This design was run with modified .lib files in place of the original ASAP7 PDK's. Gate delays, capacitances and power were changed (see the excerpt below), so these are not the results of the original ASAP7. The PDK's .lef, .gds and wire RC files are unchanged.

## src/rtl/dma_pkg.sv

```systemverilog
// Shared definitions for the DMA controller: FSM state encoding, bus direction
// constants and default widths.
package dma_pkg;

  localparam int DMA_ADDR_W = 8;
  localparam int DMA_DATA_W = 8;
  localparam int DMA_CNT_W  = 8;

  localparam logic CTL_READ  = 1'b1;
  localparam logic CTL_WRITE = 1'b0;

  typedef enum logic [2:0] {
    ST_IDLE  = 3'd0,
    ST_REQ   = 3'd1,
    ST_READ  = 3'd2,
    ST_CAPT  = 3'd3,
    ST_WRITE = 3'd4,
    ST_NEXT  = 3'd5,
    ST_REL   = 3'd6
  } dma_state_t;

endpackage

```

## src/rtl/dma_xfer_counter.sv

```systemverilog
// Source/destination address and remaining-byte registers for one DMA block,
// loaded at start and stepped once per moved byte.
module dma_xfer_counter
  import dma_pkg::*;
#(
  parameter int ADDR_W = DMA_ADDR_W,
  parameter int CNT_W  = DMA_CNT_W
) (
  input  logic              clock,
  input  logic              enable_n,
  input  logic              load,
  input  logic              step,
  input  logic [ADDR_W-1:0] load_src,
  input  logic [ADDR_W-1:0] load_dst,
  input  logic [CNT_W-1:0]  load_count,
  output logic [ADDR_W-1:0] src,
  output logic [ADDR_W-1:0] dst,
  output logic              count_zero
);

  logic [CNT_W-1:0] count_r;

  // Load on start, then advance both addresses (wrapping) and consume one byte per step.
  always_ff @(posedge clock or negedge enable_n) begin
    if (!enable_n) begin
      src     <= '0;
      dst     <= '0;
      count_r <= '0;
    end else if (load) begin
      src     <= load_src;
      dst     <= load_dst;
      count_r <= load_count;
    end else if (step) begin
      src     <= src + ADDR_W'(1);
      dst     <= dst + ADDR_W'(1);
      count_r <= count_r - CNT_W'(1);
    end else begin
      count_r <= count_r;
    end
  end

  assign count_zero = (count_r == '0);

endmodule

```

## src/rtl/dma_controller.sv

```systemverilog
// Single-channel memory-to-memory DMA controller with HOLD/HLDA bus arbitration.
// Define DMA_BURST_EN to keep the bus for a whole block; default re-requests per byte.
module dma_controller
  import dma_pkg::*;
#(
  parameter int ADDR_W = DMA_ADDR_W,
  parameter int DATA_W = DMA_DATA_W,
  parameter int CNT_W  = DMA_CNT_W
) (
  input  logic              clock,
  input  logic              enable_n,
  input  logic [ADDR_W-1:0] cfg_src,
  input  logic [ADDR_W-1:0] cfg_dst,
  input  logic [CNT_W-1:0]  cfg_count,
  input  logic              start,
  output logic              HOLD,
  input  logic              HLDA,
  output logic [ADDR_W-1:0] address_line,
  output logic              control_line,
  input  logic [DATA_W-1:0] data_in,
  output logic [DATA_W-1:0] data_out,
  output logic              data_oe,
  output logic              bus_oe,
  output logic              busy,
  output logic              done,
  output logic              err
);

  dma_state_t        state_r, state_s;
  logic              regap_r, regap_s;
  logic [DATA_W-1:0] byte_r;
  logic              load_s, step_s, capture_s, abort_s, zero_done_s;
  logic              hold_s, bus_oe_s, data_oe_s, ctl_s, busy_s, done_s, err_s;
  logic [ADDR_W-1:0] addr_s;
  logic [ADDR_W-1:0] src, dst;
  logic              count_zero;

  dma_xfer_counter #(
    .ADDR_W (ADDR_W),
    .CNT_W  (CNT_W)
  ) u_counter (
    .clock      (clock),
    .enable_n   (enable_n),
    .load       (load_s),
    .step       (step_s),
    .load_src   (cfg_src),
    .load_dst   (cfg_dst),
    .load_count (cfg_count),
    .src        (src),
    .dst        (dst),
    .count_zero (count_zero)
  );

  // Next-state decode, then next values of every (registered) bus/status output.
  always_comb begin
    state_s     = state_r;
    regap_s     = 1'b0;
    load_s      = 1'b0;
    step_s      = 1'b0;
    capture_s   = 1'b0;
    abort_s     = 1'b0;
    zero_done_s = 1'b0;
    case (state_r)
      ST_IDLE: begin
        if (start) begin
          if (cfg_count != '0) begin
            load_s  = 1'b1;
            state_s = ST_REQ;
          end else begin
            zero_done_s = 1'b1;
          end
        end else begin
          state_s = ST_IDLE;
        end
      end
      // The first REQ cycle after a per-byte release keeps HOLD low and ignores HLDA.
      ST_REQ: begin
        if (regap_r) begin
          state_s = ST_REQ;
        end else if (HLDA) begin
          state_s = ST_READ;
        end else begin
          state_s = ST_REQ;
        end
      end
      ST_READ, ST_CAPT, ST_WRITE, ST_NEXT: begin
        if (!HLDA) begin
          abort_s = 1'b1;
          state_s = ST_IDLE;
        end else if (state_r == ST_READ) begin
          state_s = ST_CAPT;
        end else if (state_r == ST_CAPT) begin
          capture_s = 1'b1;
          state_s   = ST_WRITE;
        end else if (state_r == ST_WRITE) begin
          step_s  = 1'b1;
          state_s = ST_NEXT;
        end else if (count_zero) begin
          state_s = ST_REL;
        end else begin
`ifdef DMA_BURST_EN
          state_s = ST_READ;
`else
          state_s = ST_REQ;
          regap_s = 1'b1;
`endif
        end
      end
      ST_REL:  state_s = ST_IDLE;
      default: state_s = ST_IDLE;
    endcase

    hold_s    = 1'b0;
    bus_oe_s  = 1'b0;
    data_oe_s = 1'b0;
    ctl_s     = CTL_WRITE;
    busy_s    = 1'b0;
    addr_s    = '0;
    done_s    = zero_done_s;
    case (state_s)
      ST_IDLE: busy_s = 1'b0;
      ST_REQ: begin
        hold_s = ~regap_s;
        busy_s = 1'b1;
      end
      ST_READ, ST_CAPT: begin
        hold_s   = 1'b1;
        bus_oe_s = 1'b1;
        ctl_s    = CTL_READ;
        addr_s   = src;
        busy_s   = 1'b1;
      end
      ST_WRITE: begin
        hold_s    = 1'b1;
        bus_oe_s  = 1'b1;
        data_oe_s = 1'b1;
        addr_s    = dst;
        busy_s    = 1'b1;
      end
      ST_NEXT: begin
        hold_s   = 1'b1;
        bus_oe_s = 1'b1;
        addr_s   = address_line;
        busy_s   = 1'b1;
      end
      ST_REL:  done_s = 1'b1;
      default: busy_s = 1'b0;
    endcase

    if (load_s) begin
      err_s = 1'b0;
    end else if (abort_s) begin
      err_s = 1'b1;
    end else begin
      err_s = err;
    end
  end

  // State, capture byte and all outputs; the async reset clears everything at once.
  always_ff @(posedge clock or negedge enable_n) begin
    if (!enable_n) begin
      state_r      <= ST_IDLE;
      regap_r      <= 1'b0;
      byte_r       <= '0;
      HOLD         <= 1'b0;
      bus_oe       <= 1'b0;
      data_oe      <= 1'b0;
      control_line <= 1'b0;
      address_line <= '0;
      busy         <= 1'b0;
      done         <= 1'b0;
      err          <= 1'b0;
    end else begin
      state_r      <= state_s;
      regap_r      <= regap_s;
      HOLD         <= hold_s;
      bus_oe       <= bus_oe_s;
      data_oe      <= data_oe_s;
      control_line <= ctl_s;
      address_line <= addr_s;
      busy         <= busy_s;
      done         <= done_s;
      err          <= err_s;
      if (capture_s) begin
        byte_r <= data_in;
      end else begin
        byte_r <= byte_r;
      end
    end
  end

  assign data_out = byte_r;

endmodule
```

## config.mk

```make
export PLATFORM = asap7
export DESIGN_NAME = dma_controller
export DESIGN_NICKNAME = d
export VERILOG_FILES = /design/src/rtl/dma_pkg.sv /design/src/rtl/dma_xfer_counter.sv /design/src/rtl/dma_controller.sv
export SDC_FILE = /design/constraint.sdc
export NUM_CORES = 1
export LEC_CHECK = 0
export ABC_AREA = 1
export BUFFER_PORTS_ARGS = -buffer_cell BUFx2_ASAP7_75t_R
export CORE_UTILIZATION = 40
export CORNER = TC
export CTS_BUF_LIST = BUFx4_ASAP7_75t_R BUFx8_ASAP7_75t_R
export CTS_CLUSTER_SIZE = 16
export DETAILED_ROUTE_END_ITERATION = 16
export MAX_ROUTING_LAYER = M5
export PLACE_DENSITY = 0.6
export SYNTH_ARGS = -nofsm -noshare
export SYNTH_HDL_FRONTEND = slang
export SYNTH_HIERARCHICAL = 1
export SYNTH_MINIMUM_KEEP_SIZE = 0
export SYNTH_SLANG_ARGS = --single-unit
export TC_NLDM_LIB_FILES = /design/modified/asap7sc7p5t_AO_RVT_TT_nldm_211120.lib /design/modified/asap7sc7p5t_INVBUF_RVT_TT_nldm_220122.lib /design/modified/asap7sc7p5t_OA_RVT_TT_nldm_211120.lib /design/modified/asap7sc7p5t_SIMPLE_RVT_TT_nldm_211120.lib /design/modified/asap7sc7p5t_SEQ_RVT_TT_nldm_220123.lib
```

## constraint.sdc

```tcl
# times in ps, capacitances in fF
create_clock -name clock -period 340 [get_ports clock]
set_clock_uncertainty 20 [all_clocks]
set_input_delay 34 -clock clock [delete_from_list [all_inputs] [get_ports clock]]
set_output_delay 34 -clock clock [all_outputs]
set_load 2 [all_outputs]
```

## asap7_excerpts/config.mk

```make
# Some lines of asap7/config.mk
# A value set with ?= is a default, which the design's own settings replace.
export DONT_USE_CELLS          = *x1p*_ASAP7* *xp*_ASAP7*
export DONT_USE_CELLS          += SDF* ICG*
export MIN_ROUTING_LAYER       ?= M2
export MIN_CLK_ROUTING_LAYER   ?= M4
export MAX_ROUTING_LAYER       ?= M7
```

## asap7_excerpts/tech.lef

```lef
# Some lines of asap7/lef/asap7_tech_1x_201209.lef
LAYER M2
  TYPE ROUTING ;
  DIRECTION HORIZONTAL ;
  WIDTH 0.018 ;
  PITCH 0.045 0.036 ;
END M2
LAYER M3
  TYPE ROUTING ;
  DIRECTION VERTICAL ;
  PITCH 0.036 ;
  WIDTH 0.018 ;
END M3
LAYER M4
  TYPE ROUTING ;
  DIRECTION HORIZONTAL ;
  PITCH 0.048 ;
  WIDTH 0.024 ;
END M4
LAYER M5
  TYPE ROUTING ;
  DIRECTION VERTICAL ;
  PITCH 0.048 ;
  WIDTH 0.024 ;
END M5
LAYER M6
  TYPE ROUTING ;
  DIRECTION HORIZONTAL ;
  PITCH 0.064 ;
  WIDTH 0.032 ;
END M6
LAYER M7
  TYPE ROUTING ;
  DIRECTION VERTICAL ;
  PITCH 0.064 ;
  WIDTH 0.032 ;
  TYPE ROUTING ;
  DIRECTION VERTICAL ;
END M7
# Some lines of asap7/lef/asap7sc7p5t_28_R_1x_220121a.lef
SITE asap7sc7p5t
  CLASS CORE ;
  SIZE 0.054 BY 0.270 ;
END asap7sc7p5t
```

## asap7_excerpts/setRC.tcl

```tcl
# Some lines of asap7/setRC.tcl
# kohm/um and fF/um, for estimates until the routed wires are extracted.
set_layer_rc -layer M2 -resistance 4.62311E-02 -capacitance 1.84542E-01
set_layer_rc -layer M3 -resistance 3.63251E-02 -capacitance 1.53955E-01
set_layer_rc -layer M4 -resistance 2.03083E-02 -capacitance 1.89434E-01
set_layer_rc -layer M5 -resistance 1.93005E-02 -capacitance 1.71593E-01
set_layer_rc -layer M6 -resistance 1.18619E-02 -capacitance 1.76146E-01
set_layer_rc -layer M7 -resistance 1.25311E-02 -capacitance 1.47030E-01
set_wire_rc -signal -resistance 3.23151E-02 -capacitance 1.73323E-01
set_wire_rc -clock -resistance 5.13971E-02 -capacitance 1.44549E-01
```

## asap7_excerpts/modified/cells.lib

```liberty
/* modified .lib: these are not the original PDK's values */
/* An excerpt, not the whole library; the values are the modified ones that the flow read. It holds,
   for a selection of cell families, the type with the most total area after synthesis of the first
   run. It also covers part of the worst setup path after layout of the first run. Delay tables are
   given for some arcs of that path, cut to the rows and columns near its slews and loads. Of an
   arc's conditions, only those that set its delay on the path are kept. The other tables are
   samples, cut to their first index points. Units and nominal conditions, the same in each file,
   are given once. Other cells, attributes and tables are omitted. */
/* /design/modified/asap7sc7p5t_AO_RVT_TT_nldm_211120.lib (modified) */
library (asap7sc7p5t_AO_RVT_TT_nldm_211120) {
  delay_model : table_lookup;
  capacitive_load_unit (1,ff);
  leakage_power_unit : "1pW";
  time_unit : "1ps";
  voltage_unit : "1V";
  nom_voltage : 0.7;
  lu_table_template (delay_template_7x7_x1) {
    variable_1 : input_net_transition;
    variable_2 : total_output_net_capacitance;
  }
  cell (AOI21x1_ASAP7_75t_R) {
    area : 0.11664;
    leakage_power () {
      value : 144.733;
    }
    pin (Y) {
      direction : output;
      function : "(!A1 * !B) + (!A2 * !B)";
      timing () {
        related_pin : "A1";
        timing_sense : negative_unate;
        timing_type : combinational;
        cell_rise (delay_template_7x7_x1) {
          index_1 ("5, 10");
          index_2 ("0.36, 0.72, 1.44");
          values ( \
            "5.42783, 6.44291, 8.39335", \
            "6.25634, 7.26178, 9.2239" \
          );
        }
      }
    }
    pin (A1) {
      direction : input;
      capacitance : 1.24602;
    }
    pin (A2) {
      direction : input;
      capacitance : 1.07888;
    }
    pin (B) {
      direction : input;
      capacitance : 1.27049;
    }
  }
}
/* /design/modified/asap7sc7p5t_INVBUF_RVT_TT_nldm_220122.lib (modified) */
library (asap7sc7p5t_INVBUF_RVT_TT_nldm_211120) {
  lu_table_template (delay_template_7x7_x1) {
    variable_1 : input_net_transition;
    variable_2 : total_output_net_capacitance;
  }
  cell (BUFx12f_ASAP7_75t_R) {
    area : 0.26244;
    leakage_power () {
      value : 761.247;
    }
    pin (Y) {
      direction : output;
      function : "A";
      timing () {
        related_pin : "A";
        timing_sense : positive_unate;
        timing_type : combinational;
        cell_rise (delay_template_7x7_x1) {
          index_1 ("5, 10, 20");
          index_2 ("5.76, 11.52, 23.04");
          values ( \
            "10.0229, 11.7316, 14.6995", \
            "11.1943, 12.901, 15.872", \
            "13.328, 15.0266, 17.9997" \
          );
        }
      }
    }
    pin (A) {
      direction : input;
      capacitance : 2.81146;
    }
  }
  cell (INVx1_ASAP7_75t_R) {
    area : 0.04374;
    leakage_power () {
      value : 35.8112;
    }
    pin (Y) {
      direction : output;
      function : "!A";
      timing () {
        related_pin : "A";
        timing_sense : negative_unate;
        timing_type : combinational;
        cell_fall (delay_template_7x7_x1) {
          index_1 ("20, 40, 80");
          index_2 ("11.52, 23.04");
          values ( \
            "32.9433, 59.3096", \
            "38.0951, 64.418", \
            "48.3057, 74.6622" \
          );
        }
      }
    }
    pin (A) {
      direction : input;
      capacitance : 0.898896;
    }
  }
  cell (INVx4_ASAP7_75t_R) {
    area : 0.08748;
    pin (Y) {
      direction : output;
      function : "!A";
      timing () {
        related_pin : "A";
        timing_sense : negative_unate;
        timing_type : combinational;
        cell_fall (delay_template_7x7_x1) {
          index_1 ("40, 80");
          index_2 ("2.88, 5.76");
          values ( \
            "9.0082, 12.3575", \
            "11.7269, 16.3628" \
          );
        }
      }
    }
    pin (A) {
      direction : input;
      capacitance : 3.38785;
    }
  }
}
/* /design/modified/asap7sc7p5t_OA_RVT_TT_nldm_211120.lib (modified) */
library (asap7sc7p5t_OA_RVT_TT_nldm_211120) {
  lu_table_template (delay_template_7x7_x1) {
    variable_1 : input_net_transition;
    variable_2 : total_output_net_capacitance;
  }
  cell (OAI21x1_ASAP7_75t_R) {
    area : 0.11664;
    leakage_power () {
      value : 121.874;
    }
    pin (Y) {
      direction : output;
      function : "(!A1 * !A2) + (!B)";
      timing () {
        related_pin : "B";
        timing_sense : negative_unate;
        timing_type : combinational;
        when : "(!A1 * A2)";
        cell_rise (delay_template_7x7_x1) {
          index_1 ("10, 20, 40");
          index_2 ("2.88, 5.76, 11.52");
          values ( \
            "9.47014, 14.0213, 23.0572", \
            "12.3929, 16.957, 25.9877", \
            "16.7813, 22.6804, 31.9237" \
          );
        }
      }
    }
    pin (A1) {
      direction : input;
      capacitance : 1.346;
    }
    pin (A2) {
      direction : input;
      capacitance : 1.15252;
    }
    pin (B) {
      direction : input;
      capacitance : 1.51333;
    }
  }
}
/* /design/modified/asap7sc7p5t_SIMPLE_RVT_TT_nldm_211120.lib (modified) */
library (asap7sc7p5t_SIMPLE_RVT_TT_nldm_211120) {
  lu_table_template (delay_template_7x7_x1) {
    variable_1 : input_net_transition;
    variable_2 : total_output_net_capacitance;
  }
  power_lut_template (power_template_7x7_x1) {
    variable_1 : input_transition_time;
    variable_2 : total_output_net_capacitance;
  }
  cell (AND2x2_ASAP7_75t_R) {
    area : 0.08748;
    leakage_power () {
      value : 187.233;
    }
    pin (Y) {
      direction : output;
      function : "(A * B)";
      timing () {
        related_pin : "A";
        timing_sense : positive_unate;
        timing_type : combinational;
        cell_rise (delay_template_7x7_x1) {
          index_1 ("5, 10");
          index_2 ("1.44, 2.88, 5.76");
          values ( \
            "14.52, 17.1975, 21.8493", \
            "15.4251, 18.0945, 22.7643" \
          );
        }
      }
    }
    pin (A) {
      direction : input;
      capacitance : 0.662157;
    }
    pin (B) {
      direction : input;
      capacitance : 0.721061;
    }
  }
  cell (NAND2x1_ASAP7_75t_R) {
    area : 0.08748;
    leakage_power () {
      value : 57.4784;
    }
    pin (Y) {
      direction : output;
      function : "(!A) + (!B)";
      timing () {
        related_pin : "B";
        timing_sense : negative_unate;
        timing_type : combinational;
        cell_rise (delay_template_7x7_x1) {
          index_1 ("40, 80");
          index_2 ("1.44, 2.88, 5.76");
          values ( \
            "13.2823, 17.6329, 24.6716", \
            "18.1109, 24.0047, 32.9707" \
          );
        }
      }
      internal_power () {
        related_pin : "B";
        rise_power (power_template_7x7_x1) {
          index_1 ("5, 10, 20");
          index_2 ("0.72, 1.44, 2.88");
          values ( \
            "0.224918, 0.233865, 0.241112", \
            "0.21607, 0.22308, 0.231188", \
            "0.207316, 0.21265, 0.220729" \
          );
        }
      }
    }
    pin (A) {
      direction : input;
      capacitance : 1.01989;
    }
    pin (B) {
      direction : input;
      capacitance : 1.02004;
    }
  }
  cell (NAND2x2_ASAP7_75t_R) {
    area : 0.1458;
    pin (Y) {
      direction : output;
      function : "(!A) + (!B)";
      timing () {
        related_pin : "B";
        timing_sense : negative_unate;
        timing_type : combinational;
        cell_rise (delay_template_7x7_x1) {
          index_1 ("5, 10, 20, 40");
          index_2 ("1.44, 2.88");
          values ( \
            "5.04949, 6.86612", \
            "6.07405, 7.87396", \
            "7.93597, 9.98239", \
            "10.6113, 13.3614" \
          );
        }
      }
    }
    pin (A) {
      direction : input;
      capacitance : 1.97971;
    }
    pin (B) {
      direction : input;
      capacitance : 2.10071;
    }
  }
  cell (NOR2x1_ASAP7_75t_R) {
    area : 0.08748;
    leakage_power () {
      value : 49.2377;
    }
    pin (Y) {
      direction : output;
      function : "(!A * !B)";
      internal_power () {
        related_pin : "B";
        rise_power (power_template_7x7_x1) {
          index_1 ("5, 10");
          index_2 ("0.72, 1.44");
          values ( \
            "0.278259, 0.283712", \
            "0.269437, 0.277828" \
          );
        }
      }
    }
    pin (A) {
      direction : input;
      capacitance : 1.06144;
    }
    pin (B) {
      direction : input;
      capacitance : 1.07821;
    }
  }
  cell (NOR3x1_ASAP7_75t_R) {
    area : 0.16038;
    pin (Y) {
      direction : output;
      function : "(!A * !B * !C)";
      timing () {
        related_pin : "A";
        timing_sense : negative_unate;
        timing_type : combinational;
        cell_fall (delay_template_7x7_x1) {
          index_1 ("10, 20, 40");
          index_2 ("1.44, 2.88");
          values ( \
            "8.65565, 12.0036", \
            "10.9577, 14.3509", \
            "14.309, 18.7086" \
          );
        }
      }
    }
    pin (A) {
      direction : input;
      capacitance : 1.39479;
    }
    pin (B) {
      direction : input;
      capacitance : 1.3549;
    }
    pin (C) {
      direction : input;
      capacitance : 1.30931;
    }
  }
  cell (OR2x2_ASAP7_75t_R) {
    area : 0.08748;
    leakage_power () {
      value : 180.223;
    }
    pin (Y) {
      direction : output;
      function : "(A) + (B)";
      timing () {
        related_pin : "A";
        timing_sense : positive_unate;
        timing_type : combinational;
        cell_rise (delay_template_7x7_x1) {
          index_1 ("5, 10");
          index_2 ("1.44, 2.88");
          values ( \
            "16.2604, 19.2253", \
            "17.8108, 20.7898" \
          );
        }
      }
    }
    pin (A) {
      direction : input;
      capacitance : 0.613128;
    }
    pin (B) {
      direction : input;
      capacitance : 0.630124;
    }
  }
  cell (TIEHIx1_ASAP7_75t_R) {
    area : 0.04374;
    leakage_power () {
      value : 0.68393;
    }
    pin (H) {
      direction : output;
      function : "1";
    }
  }
  cell (XOR2x2_ASAP7_75t_R) {
    area : 0.16038;
    leakage_power () {
      value : 167.506;
    }
    pin (Y) {
      direction : output;
      function : "(A * !B) + (!A * B)";
      timing () {
        related_pin : "A";
        timing_sense : positive_unate;
        timing_type : combinational;
        when : "!B";
        cell_rise (delay_template_7x7_x1) {
          index_1 ("5, 10, 20");
          index_2 ("1.44, 2.88, 5.76");
          values ( \
            "13.6624, 15.9795, 19.9506", \
            "14.3779, 16.6934, 20.6644", \
            "15.7045, 18.0092, 21.9664" \
          );
        }
      }
    }
    pin (A) {
      direction : input;
      capacitance : 1.105;
    }
    pin (B) {
      direction : input;
      capacitance : 1.16644;
    }
  }
}
/* /design/modified/asap7sc7p5t_SEQ_RVT_TT_nldm_220123.lib (modified) */
library (asap7sc7p5t_SEQ_RVT_TT_nldm_220123) {
  lu_table_template (delay_template_7x7) {
    variable_1 : input_net_transition;
    variable_2 : total_output_net_capacitance;
  }
  power_lut_template (passive_power_template_7x1) {
    variable_1 : input_transition_time;
  }
  cell (DFFASRHQNx1_ASAP7_75t_R) {
    area : 0.37908;
    leakage_power () {
      value : 225.073;
    }
    pin (QN) {
      direction : output;
      function : "IQN";
      timing () {
        related_pin : "CLK";
        timing_sense : non_unate;
        timing_type : rising_edge;
        cell_fall (delay_template_7x7) {
          index_1 ("10, 20, 40");
          index_2 ("5.76, 11.52, 23.04");
          values ( \
            "79.0795, 99.8342, 137.056", \
            "82.3082, 103.065, 140.288", \
            "87.753, 108.524, 145.718" \
          );
        }
      }
    }
    pin (CLK) {
      direction : input;
      capacitance : 0.606398;
      internal_power () {
        when : "(!D * !RESETN * !SETN * !QN)";
        rise_power (passive_power_template_7x1) {
          index_1 ("5, 10");
          values ( \
            "0.261674, 0.258826" \
          );
        }
      }
    }
    pin (D) {
      direction : input;
      capacitance : 0.735799;
    }
    pin (RESETN) {
      direction : input;
      capacitance : 0.969125;
    }
    pin (SETN) {
      direction : input;
      capacitance : 1.41408;
    }
    ff (IQN,IQNN) {
      clear : "!SETN";
      clocked_on : "CLK";
      next_state : "!D";
      preset : "!RESETN";
    }
  }
}
```

Results with the modified .lib:
==> Word level (Yosys, flattened, before mapping) <==
Index checks and enable logic that the tools add are counted.
{ "totals": {"register_bits": 51, "output_inout_bits": 23, "word_cells": 86} }
{ "op_classes": {"addsub": 3, "eq_ne": 11, "n_mux": 48, "n_bitwise": 1, "n_reduce_logical": 9} }
{ "ops": {"columns": ["operator", "n"], "rows": [
  ["8-bit 2-to-1 mux", 6],
  ["1-bit 2-to-1 mux", 30],
  ["8-bit one-hot mux with 3 select lines", 1],
  ["3-bit 2-to-1 mux", 7],
  ["8-bit by 1-bit adder with 8-bit output (second input constant)", 2],
  ["3-bit equality test (second input constant)", 5],
  ["3-bit by 2-bit equality test with 1-bit output (second input constant)", 4],
  ["3-bit one-hot mux with 3 select lines", 1],
  ["8-bit logical NOT", 1],
  ["8-bit nonzero test", 1],
  ["4-bit OR reduction", 2],
  ["8-bit by 1-bit subtractor with 8-bit output (second input constant)", 1],
  ["3-bit by 1-bit equality test with 1-bit output (second input constant)", 2],
  ["5-bit OR reduction", 1],
  ["2-bit 2-to-1 mux", 2],
  ["2-bit nonzero test", 2],
  ["3-bit logical NOT", 1],
  ["1-bit one-hot mux with 2 select lines", 1],
  ["2-bit OR reduction", 1],
  ["1-bit NOT", 1]
]} }

==> Logic depth before layout (Yosys ltp) <==
Gate-level depths: netlist of the first run.
{ "logic_depth": {"word_depth": 10, "depth_mapped": 10} }

==> Cells and area by module <==
Netlist of the first run, hierarchy kept.
{ "by_module_without_submodules": {"columns": ["module", "instances", "cells_each", "area_each_um2", "seq_area_each_um2"], "rows": [
  ["dma_xfer_counter", 1, 170, 24.509, 9.098],
  ["dma_controller", 1, 162, 22.803, 10.235]
]} }

==> Least setup slack after synthesis of the first run <==
OpenSTA, ideal clock, no wires.
{ "synth_path": {"kind": "register to register", "startpoint": "reg state_r[2]", "endpoint": "reg u_counter.count_r[5]", "setup_ps": 17.7, "t_arrival_ps": 220.6, "path_slack_ps": 81.7, "path_stages_with_launch": 9, "path_cell_list": "DFFASRHQNx1 > NOR2x1 > NAND2x2 > INVx2 > INVx3 > NOR2x2 > INVx4 > OA21x2 > NAND2x2"} }
{ "synth_via": {"elab_chain_cells": 7, "elab_cells_between_ends": 14, "cone_classes": "eq/ne: 4; mux: 7; reduce/logical: 3"} }
{ "synth_rtl": {"columns": ["item", "line", "source"], "rows": [
  ["from (decl)", "dma_controller.sv:29", "dma_state_t state_r, state_s;"],
  ["from (signal assigned)", "dma_controller.sv:174", "state_r <= state_s;"],
  ["3-bit equality test", "dma_controller.sv:63, dma_controller.sv:95", null],
  ["1-bit 2-to-1 mux", "dma_controller.sv:95", "end else if (state_r == ST_WRITE) begin"],
  ["1-bit 2-to-1 mux", "dma_controller.sv:92", "end else if (state_r == ST_CAPT) begin"],
  ["1-bit 2-to-1 mux", "dma_controller.sv:90", "end else if (state_r == ST_READ) begin"],
  ["1-bit 2-to-1 mux", "dma_controller.sv:87", "if (!HLDA) begin"],
  ["1-bit 2-to-1 mux (*)", "dma_controller.sv:63", "case (state_r)"],
  ["via step_s", "dma_controller.sv:32", "logic load_s, step_s, capture_s, abort_s, zero_done_s;"],
  ["2-bit nonzero test (no line) (*)", null, null],
  ["to (signal assigned)", "dma_xfer_counter.sv:32", "count_r <= load_count;"],
  ["to (signal assigned)", "dma_xfer_counter.sv:36", "count_r <= count_r - CNT_W'(1);"],
  ["to (signal assigned)", "dma_xfer_counter.sv:38", "count_r <= count_r;"],
  ["to (decl)", "dma_xfer_counter.sv:21", "logic [CNT_W-1:0] count_r;"]
]} }
Mark *: on every way through the listed nets, which the timed path passes. The rest lies on a longest branch.
A chain may end at the register's enable or synchronous reset.

==> Worst setup path after layout of the first run <==
{ "layout_path": {"startpoint": "reg state_r[2]", "endpoint": "reg u_counter.count_r[5]"} }
{ "layout_via": {"elab_cells_between_ends": 14, "cone_classes": "eq/ne: 4; mux: 7; reduce/logical: 3"} }
{ "layout_rtl": {"columns": ["item", "line"], "rows": [
  ["3-bit logical NOT (*)", "dma_controller.sv:63"],
  ["1-bit 2-to-1 mux (*)", "dma_controller.sv:63"],
  ["via load_s", "dma_controller.sv:32"],
  ["8-bit 2-to-1 mux or 2-bit nonzero test (tied branches)", null]
]} }
Marks and branches as above.

==> Use of the excerpt's cells after synthesis of the first run <==
{ "synth_cell_usage": {"columns": ["cell_type", "n", "area_um2"], "rows": [
  ["DFFASRHQNx1", 51, 19.333],
  ["NAND2x1", 38, 3.324],
  ["NOR2x1", 32, 2.799],
  ["INVx1", 53, 2.318],
  ["AOI21x1", 18, 2.100],
  ["XOR2x2", 12, 1.925],
  ["OAI21x1", 11, 1.283],
  ["NAND2x2", 8, 1.166],
  ["AND2x2", 10, 0.875],
  ["BUFx12f", 2, 0.525],
  ["OR2x2", 2, 0.175],
  ["NOR3x1", 1, 0.160],
  ["INVx4", 1, 0.087],
  ["TIEHIx1", 2, 0.087],
  ["other types (20)", 91, 11.154],
  ["total", 332, 47.312]
]} }

==> Worst setup path after layout of the first run, arc by arc <==
With extracted wires. A load is pins plus wire; the timer also models wire resistance, so a delay can differ from the table's value at that load.
{ "layout_path_start": {"kind": "register to register", "launch_clk_at_ps": 42.0} }
{ "layout_path_arcs": {"columns": ["cell_type", "arc", "edge_in_out", "wire_delay_in_ps", "input_slew_ps", "load_fF", "cell_delay_ps", "t_out_ps"], "rows": [
  ["DFFASRHQNx1", "CLK->QN", "rise->fall", 0.0, 24.7, 7.41, 89.4, 131.3],
  ["NAND2x1", "B->Y", "fall->rise", 0.4, 66.6, 2.39, 20.0, 151.7],
  ["NOR3x1", "A->Y", "rise->fall", 0.2, 22.8, 2.57, 14.1, 166.0],
  ["OAI21x1", "B->Y", "fall->rise", 0.2, 18.9, 3.03, 12.2, 178.4],
  ["INVx1", "A->Y", "rise->fall", 0.2, 26.4, 11.87, 34.8, 213.4],
  ["NOR2x2", "A->Y", "fall->rise", 0.8, 62.6, 22.07, 43.2, 257.4],
  ["INVx4", "A->Y", "rise->fall", 3.4, 75.5, 5.24, 14.8, 275.6],
  ["OA21x2", "A2->Y", "fall->fall", 0.3, 18.4, 2.15, 22.9, 298.8],
  ["NAND2x2", "B->Y", "fall->rise", 0.2, 10.9, 0.78, 5.4, 304.4]
]} }
{ "layout_capture": {"t_arrival_ps": 304.4, "t_required_ps": 346.8, "path_slack_ps": 42.4} }

Results with the modified .lib:
==> impl_results.rst, run 1 <==
.. list-table::
   :header-rows: 1

   * - Metric
     - Value
   * - Largest net degree at the start of global routing
     - 52
   * - Violated checks
     - hold timing
   * - Number of buffers inserted by port buffering
     - 58
   * - Die area
     - 165.8 um2
   * - Dominant combinational cell family by area after synthesis
     - simple AND/OR/NAND/NOR gates
   * - Clock root buffer
     - BUFx4_ASAP7_75t_R
   * - Power density over the cells
     - 18,130 mW/mm2
   * - Part of the Yosys area used for sequential elements
     - 0.4086
   * - Area fraction in compound gates after synthesis
     - 0.1886
   * - Ys Warns
     - 33
   * - Ordered cell list for the critical path
     - NAND2x1 -> NOR3x1 -> OAI21x1 -> INVx1 -> NOR2x2 -> INVx4 -> OA21x2 -> NAND2x2
   * - TritonCTS clock tree
     - done
   * - Status
     - finished, violations left
   * - Post-synth cell types
     - 34
   * - Setup slack of the worst register-to-register path
     - 42 ps
   * - Endpoints failing setup
     - 0
   * - Cts-stage hold buffer count
     - 60
   * - Layout Cell Area excl Fill
     - 60.33 um2
   * - Via count of the first global-routing pass
     - 3,152
   * - Total grt overflow
     - 0
   * - Final Critical Period
     - 297.6 ps
   * - Hold violation total from the final report
     - 1
   * - Top fanout value on the critical path
     - 19
   * - Number of buffers added by the clock tree synthesis step
     - 5
   * - Initial core utilization
     - 0.4160
   * - Count of filler cells inserted in the layout
     - 607
   * - Slack of the critical path
     - 42.36 ps
   * - Detailed placer's ending HPWL
     - 677.5 um
   * - Average cell area after synthesis
     - 0.1425 um2
   * - Slowest stage cell on the critical path
     - DFFASRHQNx1_ASAP7_75t_R
   * - Placed cell area
     - 54.85 um2
   * - Final-stage net count
     - 540
   * - DR DRC count
     - 0
   * - Share of post-route cells with drive strength above 1
     - 0.3861
   * - Final Core Density
     - 0.5305
   * - I/O pins
     - 59
   * - Total inserted antenna cells
     - 0
   * - Fraction of the cycle the final worst path needs
     - 0.8754
   * - Startpoint class of the critical path
     - register
   * - FF+latch count, synth
     - 51
   * - Post-synthesis share of cell area spent on full adders, half adders and majority gates
     - 0
   * - Maximum clock rate
     - 3360 MHz
   * - Slew of the pin with the lowest slew margin
     - 189.5 ps
   * - Slew Viols, Final
     - 0
   * - Setup repair after global routing missed its margin
     - false
   * - Top Family by Delay on Critical Path
     - flip-flops
   * - Number of H-tree levels
     - 2
   * - Total iterations of the first detailed-routing run
     - 4
   * - Number of buffers and inverters on the critical path
     - 2
   * - Number of sinks on the clock net
     - 51
   * - Synthesis-to-finish area growth
     - 27.52%
   * - Area share of xor/xnor cells in the synthesized design
     - 0.05146
   * - Data required time of the critical path
     - 347 ps
   * - Cell count after synthesis
     - 332
   * - Total negative slack for setup checks
     - 0 ps
   * - Global-route wire length before repair
     - 1482 um
   * - Residual antenna-violating net count after detailed routing
     - 0
   * - Total leakage power
     - 34.00 nW
   * - Area share of and/or/nand/nor cells after synthesis
     - 0.2589
   * - Core area
     - 113.7 um2
   * - Worst path max stage delay
     - 89 ps
   * - Placer Congestion
     - 0.5638
   * - Post-DR wirelength/cell
     - 1.556 um
   * - GR Util All Layers
     - 0.09012
   * - Clock transition at the register clock pins on the worst setup and hold paths after CTS
     - 25 ps
   * - Placement-stage worst setup slack
     - 46.66 ps
   * - Post-CTS Setup Inserts
     - 0
   * - Number of vias in the routed layout
     - 3,301
   * - Smallest hold slack
     - -0.3868 ps
   * - Maximum capacitance violations
     - 0
   * - Worst path arrival time
     - 304 ps
   * - Cts repair resizes
     - 0
   * - Worst setup EP type
     - register
   * - Maximum buffer depth of the clock tree
     - 2
   * - Insertion delay to the later sink of the worst-skew pair
     - 42 ps
   * - Vias per inst
     - 5.662
   * - Largest area contributor in the netlist
     - DFFASRHQNx1_ASAP7_75t_R
   * - Die span in y
     - 12.88 um
   * - Number of placement rows
     - 39
   * - Summed instance area of the synthesized netlist
     - 47.31 um2
   * - Most area-consuming cells after synthesis
     - DFFASRHQNx1_ASAP7_75t_R, NAND2x1_ASAP7_75t_R, NOR2x1_ASAP7_75t_R, NAND3x1_ASAP7_75t_R, INVx1_ASAP7_75t_R
   * - First-iteration detailed-routing DRC count
     - 19
   * - Worst vdd rail ir drop
     - 6209 uV
   * - Worst min-delay path category
     - in -> reg
   * - Drt total wl
     - 907 um
   * - Share of Yosys cell area claimed by the top area cell type
     - 0.4086
   * - Type of the worst setup path
     - reg -> reg
   * - Max-slew headroom
     - 0.4077
   * - Width of the die
     - 12.88 um
[cell families (layout without fill, tap and decap cells)]
| logic type | Yosys count | after routing |
|---|---|---|
| AOI/OAI and AO/OA | 76 | 76 |
| xor gates and xnor gates | 15 | 15 |
| buffers and inverters | 72 | 196 |
| DFF | 51 | 51 |
| other | 2 | 51 |
| and+or+nand+nor | 116 | 116 |
[per-stage QoR]
step / power (mW) / instances / hold slack [ps]
3_3_place_gp: 0.9557 / 510 / 25.54
3_5_place_dp: 0.9599 / 510 / 25.46
4_1_cts: 1.098 / 578 / 0.4206
5_1_grt: 1.136 / 583 / 0.1909
2_1_floorplan: 0.8723 / 381 / -6.316
6_report: 1.094 / 583 / -0.3868
[layer usage]
layer,wire length (um),track usage,share of wire,up-vias
M3,438,0.1354,0.48,128
M1,-,-,-,1333
M2,380,0.1639,0.42,1813
M5,23,0.01896,0.025,0
M7,0,-,0,-
M6,0,-,0,0
M4,65,0.02030,0.072,27
[cells in the final DEF (no fill, tap or decap), types with 4 or more instances in the layout]
cell	n
AND2x2_ASAP7_75t_R	10
AO21x1_ASAP7_75t_R	13
AO21x2_ASAP7_75t_R	9
AO22x1_ASAP7_75t_R	9
AOI21x1_ASAP7_75t_R	18
AOI22x1_ASAP7_75t_R	11
BUFx2_ASAP7_75t_R	123
BUFx4_ASAP7_75t_R	5
DFFASRHQNx1_ASAP7_75t_R	51
INVx1_ASAP7_75t_R	53
INVx2_ASAP7_75t_R	6
INVx3_ASAP7_75t_R	4
NAND2x1_ASAP7_75t_R	38
NAND2x2_ASAP7_75t_R	8
NAND3x1_ASAP7_75t_R	15
NOR2x1_ASAP7_75t_R	32
NOR2x2_ASAP7_75t_R	8
OAI21x1_ASAP7_75t_R	11
TIEHIx1_ASAP7_75t_R	51
XOR2x2_ASAP7_75t_R	12
[sequential cells by signal, indices dropped and copies added (netlist names)]
signal,cells
state_r,3
err,1
bus_oe,1
data_out,8
u_counter/dst,8
done,1
control_line,1
u_counter/src,8
HOLD,1
regap_r,1
u_counter/count_r,8
data_oe,1
address_line,8
busy,1
[where the power goes]
group	internal [mW]	total, mW	switching (mW)
Combinational	0.305	0.633	0.328
Sequential	0.271	0.347	0.0756
Clock	0.0387	0.114	0.0756
Total	0.615	1.09	0.479
[synth_stat cells]
cell type	instances
TIEHIx1_ASAP7_75t_R	2
AOI221x1_ASAP7_75t_R	1
AOI22x1_ASAP7_75t_R	11
BUFx3_ASAP7_75t_R	2
XOR2x2_ASAP7_75t_R	12
NAND2x2_ASAP7_75t_R	8
INVx4_ASAP7_75t_R	1
NAND2x1_ASAP7_75t_R	38
NOR2x1_ASAP7_75t_R	32
NOR3x1_ASAP7_75t_R	1
AND2x2_ASAP7_75t_R	10
AO21x2_ASAP7_75t_R	9
AO21x1_ASAP7_75t_R	13
DFFASRHQNx1_ASAP7_75t_R	51
OR3x1_ASAP7_75t_R	1
INVx2_ASAP7_75t_R	6
AO22x1_ASAP7_75t_R	9
XNOR2x2_ASAP7_75t_R	1
BUFx12f_ASAP7_75t_R	2
BUFx2_ASAP7_75t_R	2
INVx5_ASAP7_75t_R	1
INVx1_ASAP7_75t_R	53
OAI21x1_ASAP7_75t_R	11
NAND3x1_ASAP7_75t_R	15
XOR2x1_ASAP7_75t_R	1
OA21x2_ASAP7_75t_R	2
BUFx6f_ASAP7_75t_R	3
AND3x1_ASAP7_75t_R	1
AO221x1_ASAP7_75t_R	2
XNOR2x1_ASAP7_75t_R	1
OR2x2_ASAP7_75t_R	2
AOI21x1_ASAP7_75t_R	18
INVx3_ASAP7_75t_R	2
NOR2x2_ASAP7_75t_R	8
[final timing paths]
kind / from / endpoint / cells after the start
max in group asynchronous: enable_n / address_line[7] / 1
min in group asynchronous: enable_n / bus_oe / 1
worst max register to register: state_r[2] / u_counter/count_r[5] / 8
worst min-delay path: cfg_dst[6] / u_counter/dst[6] / 5
worst max-delay path: state_r[2] / u_counter/count_r[5] / 8
worst min register to register: address_line[3] / address_line[3] / 3
[area by class of cell]
cell class                 count  area [um2]  share of cell area
multi-input combinational    207       23.61              0.3913
sequential                    51       19.33              0.3204
timing repair buffer         125       9.142              0.1515
inverter                      63       3.003             0.04978
tap                           78       2.274             0.03770
tie                           51       2.231             0.03697
clock buffer                   5      0.5103            0.008458
clock inverter                 3      0.2333            0.003867
[tightest hold or removal path, cell delays in order]
cell,delay [ps]
BUFx2_ASAP7_75t_R,10
BUFx2_ASAP7_75t_R,11
BUFx2_ASAP7_75t_R,11
AOI22x1_ASAP7_75t_R,6
OAI21x1_ASAP7_75t_R,6
Note: power is estimated with default switching activity, not from simulation.
==> inputs of run 2 (changes only) <==
--- a/config.mk
+++ b/config.mk
@@ -12,7 +12,6 @@
 export CTS_BUF_LIST = BUFx4_ASAP7_75t_R BUFx8_ASAP7_75t_R
 export CTS_CLUSTER_SIZE = 16
 export DETAILED_ROUTE_END_ITERATION = 16
-export MAX_ROUTING_LAYER = M5
 export PLACE_DENSITY = 0.6
 export SYNTH_ARGS = -nofsm -noshare
 export SYNTH_HDL_FRONTEND = slang
@@ -20,3 +19,4 @@
 export SYNTH_MINIMUM_KEEP_SIZE = 0
 export SYNTH_SLANG_ARGS = --single-unit
 export TC_NLDM_LIB_FILES = /design/modified/asap7sc7p5t_AO_RVT_TT_nldm_211120.lib /design/modified/asap7sc7p5t_INVBUF_RVT_TT_nldm_220122.lib /design/modified/asap7sc7p5t_OA_RVT_TT_nldm_211120.lib /design/modified/asap7sc7p5t_SIMPLE_RVT_TT_nldm_211120.lib /design/modified/asap7sc7p5t_SEQ_RVT_TT_nldm_220123.lib
+export TNS_END_PERCENT = 30
==> constraint.sdc (replaced) <==
# times in ps, capacitances in fF
create_clock -name clock -period 310 [get_ports clock]
set_clock_uncertainty 20 [all_clocks]
set_input_delay 31 -clock clock [delete_from_list [all_inputs] [get_ports clock]]
set_output_delay 31 -clock clock [all_outputs]
set_load 2 [all_outputs]
Results with the modified .lib:
==> impl_results.rst, run 2 (synthesized netlist as in run 1, its figures left out) <==
.. list-table::
   :header-rows: 1

   * - Metric
     - Value
   * - GR Util All Layers
     - 0.06896 (-0.02116)
   * - Worst path max stage delay
     - 81 ps (-8 ps)
   * - Die area
     - 165.8 um2 (unchanged)
   * - Top fanout value on the critical path
     - 19 (unchanged)
   * - M2 routed wirelength after detailed routing
     - 373 um (-1.8%)
   * - Die span in y
     - 12.88 um (unchanged)
   * - Global-route wire length before repair
     - 1489 um (+0.47%)
   * - Drt total wl
     - 909 um (+0.22%)
   * - DR DRC count
     - 0 (unchanged)
   * - Total inserted antenna cells
     - 0 (unchanged)
   * - Slew Viols, Final
     - 0 (unchanged)
   * - Endpoints failing setup
     - 0 (unchanged)
   * - Top Family by Delay on Critical Path
     - simple AND/OR/NAND/NOR gates
   * - M3 WL
     - 439 um (+0.23%)
   * - Core area
     - 113.7 um2 (unchanged)
   * - Hold violation total from the final report
     - 3 (+2)
   * - Most common cell after layout, fill and taps aside
     - BUFx2_ASAP7_75t_R
   * - Status
     - finished, violations left
   * - Residual antenna-violating net count after detailed routing
     - 0 (unchanged)
   * - Worst setup EP type
     - register
   * - Worst path arrival time
     - 295 ps (-10 ps)
   * - First-iteration detailed-routing DRC count
     - 31 (+12)
   * - Max-slew headroom
     - 0.3941 (-0.01360)
   * - Worst min-delay path category
     - in -> async
   * - Leading cell types in the layout, fill and taps excluded
     - BUFx2_ASAP7_75t_R, INVx1_ASAP7_75t_R, DFFASRHQNx1_ASAP7_75t_R, TIEHIx1_ASAP7_75t_R, NAND2x1_ASAP7_75t_R
   * - Worst vdd rail ir drop
     - 7627 uV (+23%)
   * - Synthesis-to-finish area growth
     - 29.89%
   * - Violated checks
     - hold timing
   * - Total negative slack for setup checks
     - 0 ps (unchanged)
   * - Via count of the first global-routing pass
     - 3,280 (+4.1%)
   * - Clock root buffer
     - BUFx4_ASAP7_75t_R
   * - TritonCTS clock tree
     - done
   * - Slowest stage cell on the critical path
     - DFFASRHQNx1_ASAP7_75t_R
   * - Initial core utilization
     - 0.4160 (unchanged)
   * - Slack of the critical path
     - 20.03 ps (-22.33 ps)
   * - Insertion delay to the later sink of the worst-skew pair
     - 40 ps (-2 ps)
   * - Fraction of the cycle the final worst path needs
     - 0.9354 (+0.05996)
   * - Total iterations of the first detailed-routing run
     - 3 (-1)
   * - Setup repair after global routing missed its margin
     - false
   * - Number of sinks on the clock net
     - 51 (unchanged)
   * - Amount of wire on M4 after detailed routing
     - 73 um (+12%)
   * - Placement-stage worst setup slack
     - 23.90 ps (-22.76 ps)
   * - Maximum capacitance violations
     - 0 (unchanged)
   * - Count of filler cells inserted in the layout
     - 626 (+3.1%)
   * - Final-stage net count
     - 555 (+2.8%)
   * - Largest net degree at the start of global routing
     - 52 (unchanged)
   * - Final Critical Period
     - 290.0 ps (-7.674 ps)
   * - Number of buffers and inverters on the critical path
     - 3 (+1)
   * - Width of the die
     - 12.88 um (unchanged)
   * - Startpoint class of the critical path
     - register
   * - Placer Congestion
     - 0.5036 (-11%)
   * - Non-Filler Instances
     - 598 (+2.6%)
   * - Final Core Density
     - 0.5404 (+0.009872)
   * - Power density over the cells
     - 19,680 mW/mm2 (+8.5%)
   * - Clock transition at the register clock pins on the worst setup and hold paths after CTS
     - 22 ps (-3 ps)
   * - I/O pins
     - 59 (unchanged)
   * - Ordered cell list for the critical path
     - NAND2x1 -> NOR2x1 -> NAND2x2 -> INVx2 -> INVx3 -> NOR2x2 -> INVx4 -> OA21x2 -> NAND2x2
   * - Total grt overflow
     - 0 (unchanged)
   * - Detailed placer's ending HPWL
     - 666 um (-1.7%)
   * - Share of post-route cells with drive strength above 1
     - 0.4038 (+0.01771)
   * - Number of H-tree levels
     - 2 (unchanged)
   * - Number of buffers inserted by port buffering
     - 58 (unchanged)
   * - Smallest hold slack
     - -1.560 ps (-1.173 ps)
   * - Data required time of the critical path
     - 315 ps (-32 ps)
   * - Number of vias in the routed layout
     - 3,389 (+2.7%)
   * - Maximum buffer depth of the clock tree
     - 2 (unchanged)
   * - Cts repair resizes
     - 0 (unchanged)
   * - Type of the worst setup path
     - reg -> reg
   * - Library cell appearing most often on the critical path
     - NAND2x2_ASAP7_75t_R
   * - Number of buffers added by the clock tree synthesis step
     - 5 (unchanged)
   * - Maximum clock rate
     - 3449 MHz (+2.6%)
   * - Number of placement rows
     - 39 (unchanged)
   * - Number of placed instances with taps included
     - 510 (unchanged)
   * - Total leakage power
     - 35.12 nW (+3.3%)
   * - Post-DR wirelength/cell
     - 1.520 um (-2.3%)
   * - Top metal layer carrying routed signals
     - M5
   * - Slew of the pin with the lowest slew margin
     - 193.9 ps (+4.352 ps)
   * - Vias per inst
     - 5.667 (about the same)
[run 2: changes by cell type in the layout (fill, tap and decap cells not counted), sizes merged]
cell / change
BUF: +17
INV: -2
[run 2: where the power goes]
part | switching, mW | internal [mW]
Combinational | 0.362 | 0.343
Sequential | 0.0822 | 0.298
Clock | 0.0741 | 0.0500
[run 2: metal layers]
layer | vias to the layer above | track usage
M1 | 1360 | -
M3 | 145 | 0.1381
M7 | - | 0
M2 | 1858 | 0.1598
M5 | 0 | 0.01622
M6 | 0 | 0
M4 | 26 | 0.02296
[run 2: worst paths after layout]
kind,startpoint,endpoint,slack [ps],depth (start not counted)
worst min register to register,address_line[2],address_line[2],39,3
worst min-delay path,enable_n,bus_oe,-2,1
worst max-delay path,state_r[1],u_counter/count_r[5],20,9
min in group clock,data_in[3],data_out[3],2,4
worst max register to register,state_r[1],u_counter/count_r[5],20,9
max in group asynchronous,enable_n,u_counter/src[5],228,1
[run 2: area by class of cell]
type                            instances  area (um2)  share of cell area
Timing Repair Buffer                  140       10.24              0.1665
Tie cell                               51       2.231             0.03630
Multi-Input combinational cell        207       23.61              0.3841
Clock buffer                            7      0.7144             0.01163
Sequential cell                        51       19.33              0.3146
Tap cell                               78       2.274             0.03701
Inverter                               63       3.003             0.04887
Clock inverter                          1     0.05832           0.0009490
[run 2: per-stage QoR]
stage               total power [mW]  instance area [um2]
detailed placement             1.050                54.85
floorplan                     0.9567                49.46
global placement               1.045                54.85
global route                   1.257                61.45
CTS                            1.212                60.36
finish                         1.210                61.45
[run 2: worst register-to-register path, delay by kind of cell (launching register included)]
| kind | cells | stage delay [ps] |
|---|---|---|
| buffers and inverters | 3 | 68 |
| AO/OA/AOI/OAI | 1 | 23 |
| AND/OR/NAND/NOR | 5 | 84 |
| flip-flops | 1 | 81 |
[run 2: timing repair]
action                                 CTS  global route
hold buffers                            65            15
endpoints found under the hold margin   39            15
setup buffers                            0             0
==> inputs of run 3 (changes only) <==
--- a/config.mk
+++ b/config.mk
@@ -7,12 +7,12 @@
 export LEC_CHECK = 0
 export ABC_AREA = 1
 export BUFFER_PORTS_ARGS = -buffer_cell BUFx2_ASAP7_75t_R
-export CORE_UTILIZATION = 40
+export CORE_UTILIZATION = 50
 export CORNER = TC
 export CTS_BUF_LIST = BUFx4_ASAP7_75t_R BUFx8_ASAP7_75t_R
 export CTS_CLUSTER_SIZE = 16
 export DETAILED_ROUTE_END_ITERATION = 16
-export PLACE_DENSITY = 0.6
+export PLACE_DENSITY = 0.72
 export SYNTH_ARGS = -nofsm -noshare
 export SYNTH_HDL_FRONTEND = slang
 export SYNTH_HIERARCHICAL = 1
Results with the modified .lib:
==> impl_results.rst, run 3 (synthesized netlist as in run 1, its figures left out) <==
.. list-table::
   :header-rows: 1

   * - Metric
     - Value
   * - Worst vdd rail ir drop
     - 6196 uV (-19%)
   * - Total leakage power
     - 35.12 nW (about the same)
   * - Maximum clock rate
     - 3448 MHz (about the same)
   * - Synthesis-to-finish area growth
     - 28.88%
   * - Flip-flop and latch area
     - 19.33 um2 (unchanged)
   * - Slew of the pin with the lowest slew margin
     - 198.2 ps (+4.287 ps)
   * - Worst setup EP type
     - register
   * - Placer Congestion
     - 0.5587 (+11%)
   * - Vias per inst
     - 5.834 (+2.9%)
   * - Status
     - finished, violations left
   * - Clock transition at the register clock pins on the worst setup and hold paths after CTS
     - 22 ps (about the same)
   * - Detailed placer's ending HPWL
     - 665.3 um (-0.11%)
   * - Final-stage net count
     - 549 (-1.1%)
   * - Number of placement rows
     - 35 (-10%)
   * - Worst min-delay path category
     - in -> async
   * - Max-slew headroom
     - 0.3807 (-0.01340)
   * - Width of the die
     - 11.73 um (-8.9%)
   * - Data required time of the critical path
     - 317 ps (+3 ps)
   * - Most common cell after layout, fill and taps aside
     - BUFx2_ASAP7_75t_R
   * - Post-CTS Setup Inserts
     - 0 (unchanged)
   * - Die span in y
     - 11.73 um (-8.9%)
   * - Initial core utilization
     - 0.5180 (+0.1019)
   * - Layout Cell Area excl Fill
     - 60.97 um2 (-0.78%)
   * - DR DRC count
     - 0 (unchanged)
   * - Residual antenna-violating net count after detailed routing
     - 0 (unchanged)
   * - Endpoints failing setup
     - 0 (unchanged)
   * - GR Util All Layers
     - 0.08269 (+0.01374)
   * - Count of filler cells inserted in the layout
     - 476 (-24%)
   * - First-iteration detailed-routing DRC count
     - 63 (+100%)
   * - Number of vias in the routed layout
     - 3,407 (+0.53%)
   * - Total iterations of the first detailed-routing run
     - 3 (unchanged)
   * - Net load switching power
     - 527.7 uW (+1.8%)
   * - Maximum buffer depth of the clock tree
     - 2 (unchanged)
   * - Maximum capacitance violations
     - 0 (unchanged)
   * - Top fanout value on the critical path
     - 19 (unchanged)
   * - Slew Viols, Final
     - 0 (unchanged)
   * - Share of total power consumed by net switching
     - 0.4253 (-0.003310)
   * - Leading cell types in the layout, fill and taps excluded
     - BUFx2_ASAP7_75t_R, INVx1_ASAP7_75t_R, DFFASRHQNx1_ASAP7_75t_R, TIEHIx1_ASAP7_75t_R, NAND2x1_ASAP7_75t_R
   * - Worst path arrival time
     - 297 ps (+3 ps)
   * - Number of buffers added by the clock tree synthesis step
     - 5 (unchanged)
   * - Number of buffers and inverters on the critical path
     - 3 (unchanged)
   * - Slowest stage cell on the critical path
     - DFFASRHQNx1_ASAP7_75t_R
   * - Drt total wl
     - 903 um (-0.66%)
   * - Total grt overflow
     - 0 (unchanged)
   * - Total negative slack for setup checks
     - 0 ps (unchanged)
   * - Die area
     - 137.5 um2 (-17%)
   * - Via count of the first global-routing pass
     - 3,262 (-0.55%)
   * - Startpoint class of the critical path
     - register
   * - Ordered cell list for the critical path
     - NAND2x1 -> NOR2x1 -> NAND2x2 -> INVx2 -> INVx3 -> NOR2x2 -> INVx4 -> OA21x2 -> NAND2x2
   * - TritonCTS clock tree
     - done
   * - Largest net degree at the start of global routing
     - 52 (unchanged)
   * - I/O pins
     - 59 (unchanged)
   * - Library cell appearing most often on the critical path
     - NAND2x2_ASAP7_75t_R
   * - Final Critical Period
     - 290.0 ps (+0.04980 ps)
   * - Number of sinks on the clock net
     - 51 (unchanged)
   * - Global-route wire length before repair
     - 1490 um (about the same)
   * - Sequential share of power
     - 0.307 (-0.007)
   * - Power density over the cells
     - 20,350 mW/mm2 (+3.4%)
   * - Number of buffers inserted by port buffering
     - 58 (unchanged)
   * - Total inserted antenna cells
     - 0 (unchanged)
   * - Share of post-route cells with drive strength above 1
     - 0.3969 (-0.006959)
   * - Gate power share
     - 0.579 (-0.004)
   * - Internal cell power
     - 713.1 uW (+3.2%)
   * - Fraction of the cycle the final worst path needs
     - 0.9355 (about the same)
   * - Clock root buffer
     - BUFx4_ASAP7_75t_R
   * - Violated checks
     - hold timing
   * - Core area
     - 91.34 um2 (-20%)
   * - Post-DR wirelength/cell
     - 1.546 um (+1.7%)
   * - Clock group share of total power
     - 0.114 (+0.011)
   * - Multi-input gate area
     - 23.61 um2 (unchanged)
   * - Placed cell area
     - 54.70 um2 (-0.27%)
   * - Top Family by Delay on Critical Path
     - simple AND/OR/NAND/NOR gates
   * - Type of the worst setup path
     - reg -> reg
   * - Setup slack of the worst register-to-register path
     - 20 ps (about the same)
   * - Smallest hold slack
     - -1.471 ps (+0.08849 ps)
   * - Hold violation total from the final report
     - 3 (unchanged)
   * - Number of H-tree levels
     - 2 (unchanged)
   * - Setup repair after global routing missed its margin
     - false
   * - Insertion delay to the later sink of the worst-skew pair
     - 41 ps (about the same)
   * - Worst path max stage delay
     - 82 ps (about the same)
-- run 3: changes by cell type in the layout (fill, tap and decap cells not counted) --
cell,change
BUFx8_ASAP7_75t_R,+2
BUFx2_ASAP7_75t_R,-7
BUFx3_ASAP7_75t_R,+1
INVx2_ASAP7_75t_R,-1
BUFx4_ASAP7_75t_R,-2
INVx4_ASAP7_75t_R,+1
-- run 3: what timing repair did --
item                                    in CTS  in global routing
endpoints found under the hold margin       40                  4
hold buffers                                69                  4
endpoints found under the setup margin       0                  0
gates resized for setup                      0                  0
-- run 3: worst register-to-register path, stage delays in order (launching register included) --
cell and delay, ps:
DFFASRHQNx1_ASAP7_75t_R 82, NAND2x1_ASAP7_75t_R 14, NOR2x1_ASAP7_75t_R 15, NAND2x2_ASAP7_75t_R 16, INVx2_ASAP7_75t_R 33, INVx3_ASAP7_75t_R 17
NOR2x2_ASAP7_75t_R 34, INVx4_ASAP7_75t_R 17, OA21x2_ASAP7_75t_R 23, NAND2x2_ASAP7_75t_R 6
-- run 3: worst paths after layout --
path,end,from,cells after the start
max,u_counter/count_r[5],state_r[1],9
max in group asynchronous,address_line[4],enable_n,1
min reg2reg,address_line[4],address_line[4],3
min,HOLD,enable_n,1
min in group clock,u_counter/count_r[5],cfg_count[5],5
max reg2reg,u_counter/count_r[5],state_r[1],9
-- run 3: power groups by stage --
stage / Clock [mW] / Combinational [mW] / Sequential (mW)
2_1_floorplan: 0 / 0.578 / 0.379
3_3_place_gp: 0 / 0.661 / 0.385
3_5_place_dp: 0 / 0.666 / 0.387
4_1_cts: 0.143 / 0.718 / 0.381
5_1_grt: 0.148 / 0.748 / 0.387
6_report: 0.141 / 0.719 / 0.381
-- run 3: per-layer routing --
layer	GRT usage	part of all wire	vias up	routed length (um)
M1	-	-	1348	-
M2	0.1820	0.40	1872	358
M3	0.1750	0.49	161	438
M4	0.02704	0.090	26	81
M5	0.01795	0.027	0	24
M6	0	0	0	0
M7	0	0	-	0
-- run 3: area by class of cell --
cell class | instances | area share
sequential | 51 | 0.3171
timing repair buffer | 134 | 0.1609
multi-input combinational | 207 | 0.3871
clock buffer | 7 | 0.01411
tie | 51 | 0.03659
tap | 70 | 0.03348
inverter | 63 | 0.04926
clock inverter | 1 | 0.001435
-- run 3: stage by stage --
stage               setup WS, ps  power, mW  hold slack, ps  utilization  std cells
floorplan                  51.69     0.9567          -9.316            -        381
global placement           27.97      1.046           22.03       0.5989        503
detailed placement         23.88      1.052           22.78       0.5989        503
CTS                        21.18      1.242        0.008334       0.6643        580
global route               10.76      1.283          0.5046       0.6675        584
finish                     19.98      1.241          -1.471       0.6675        584
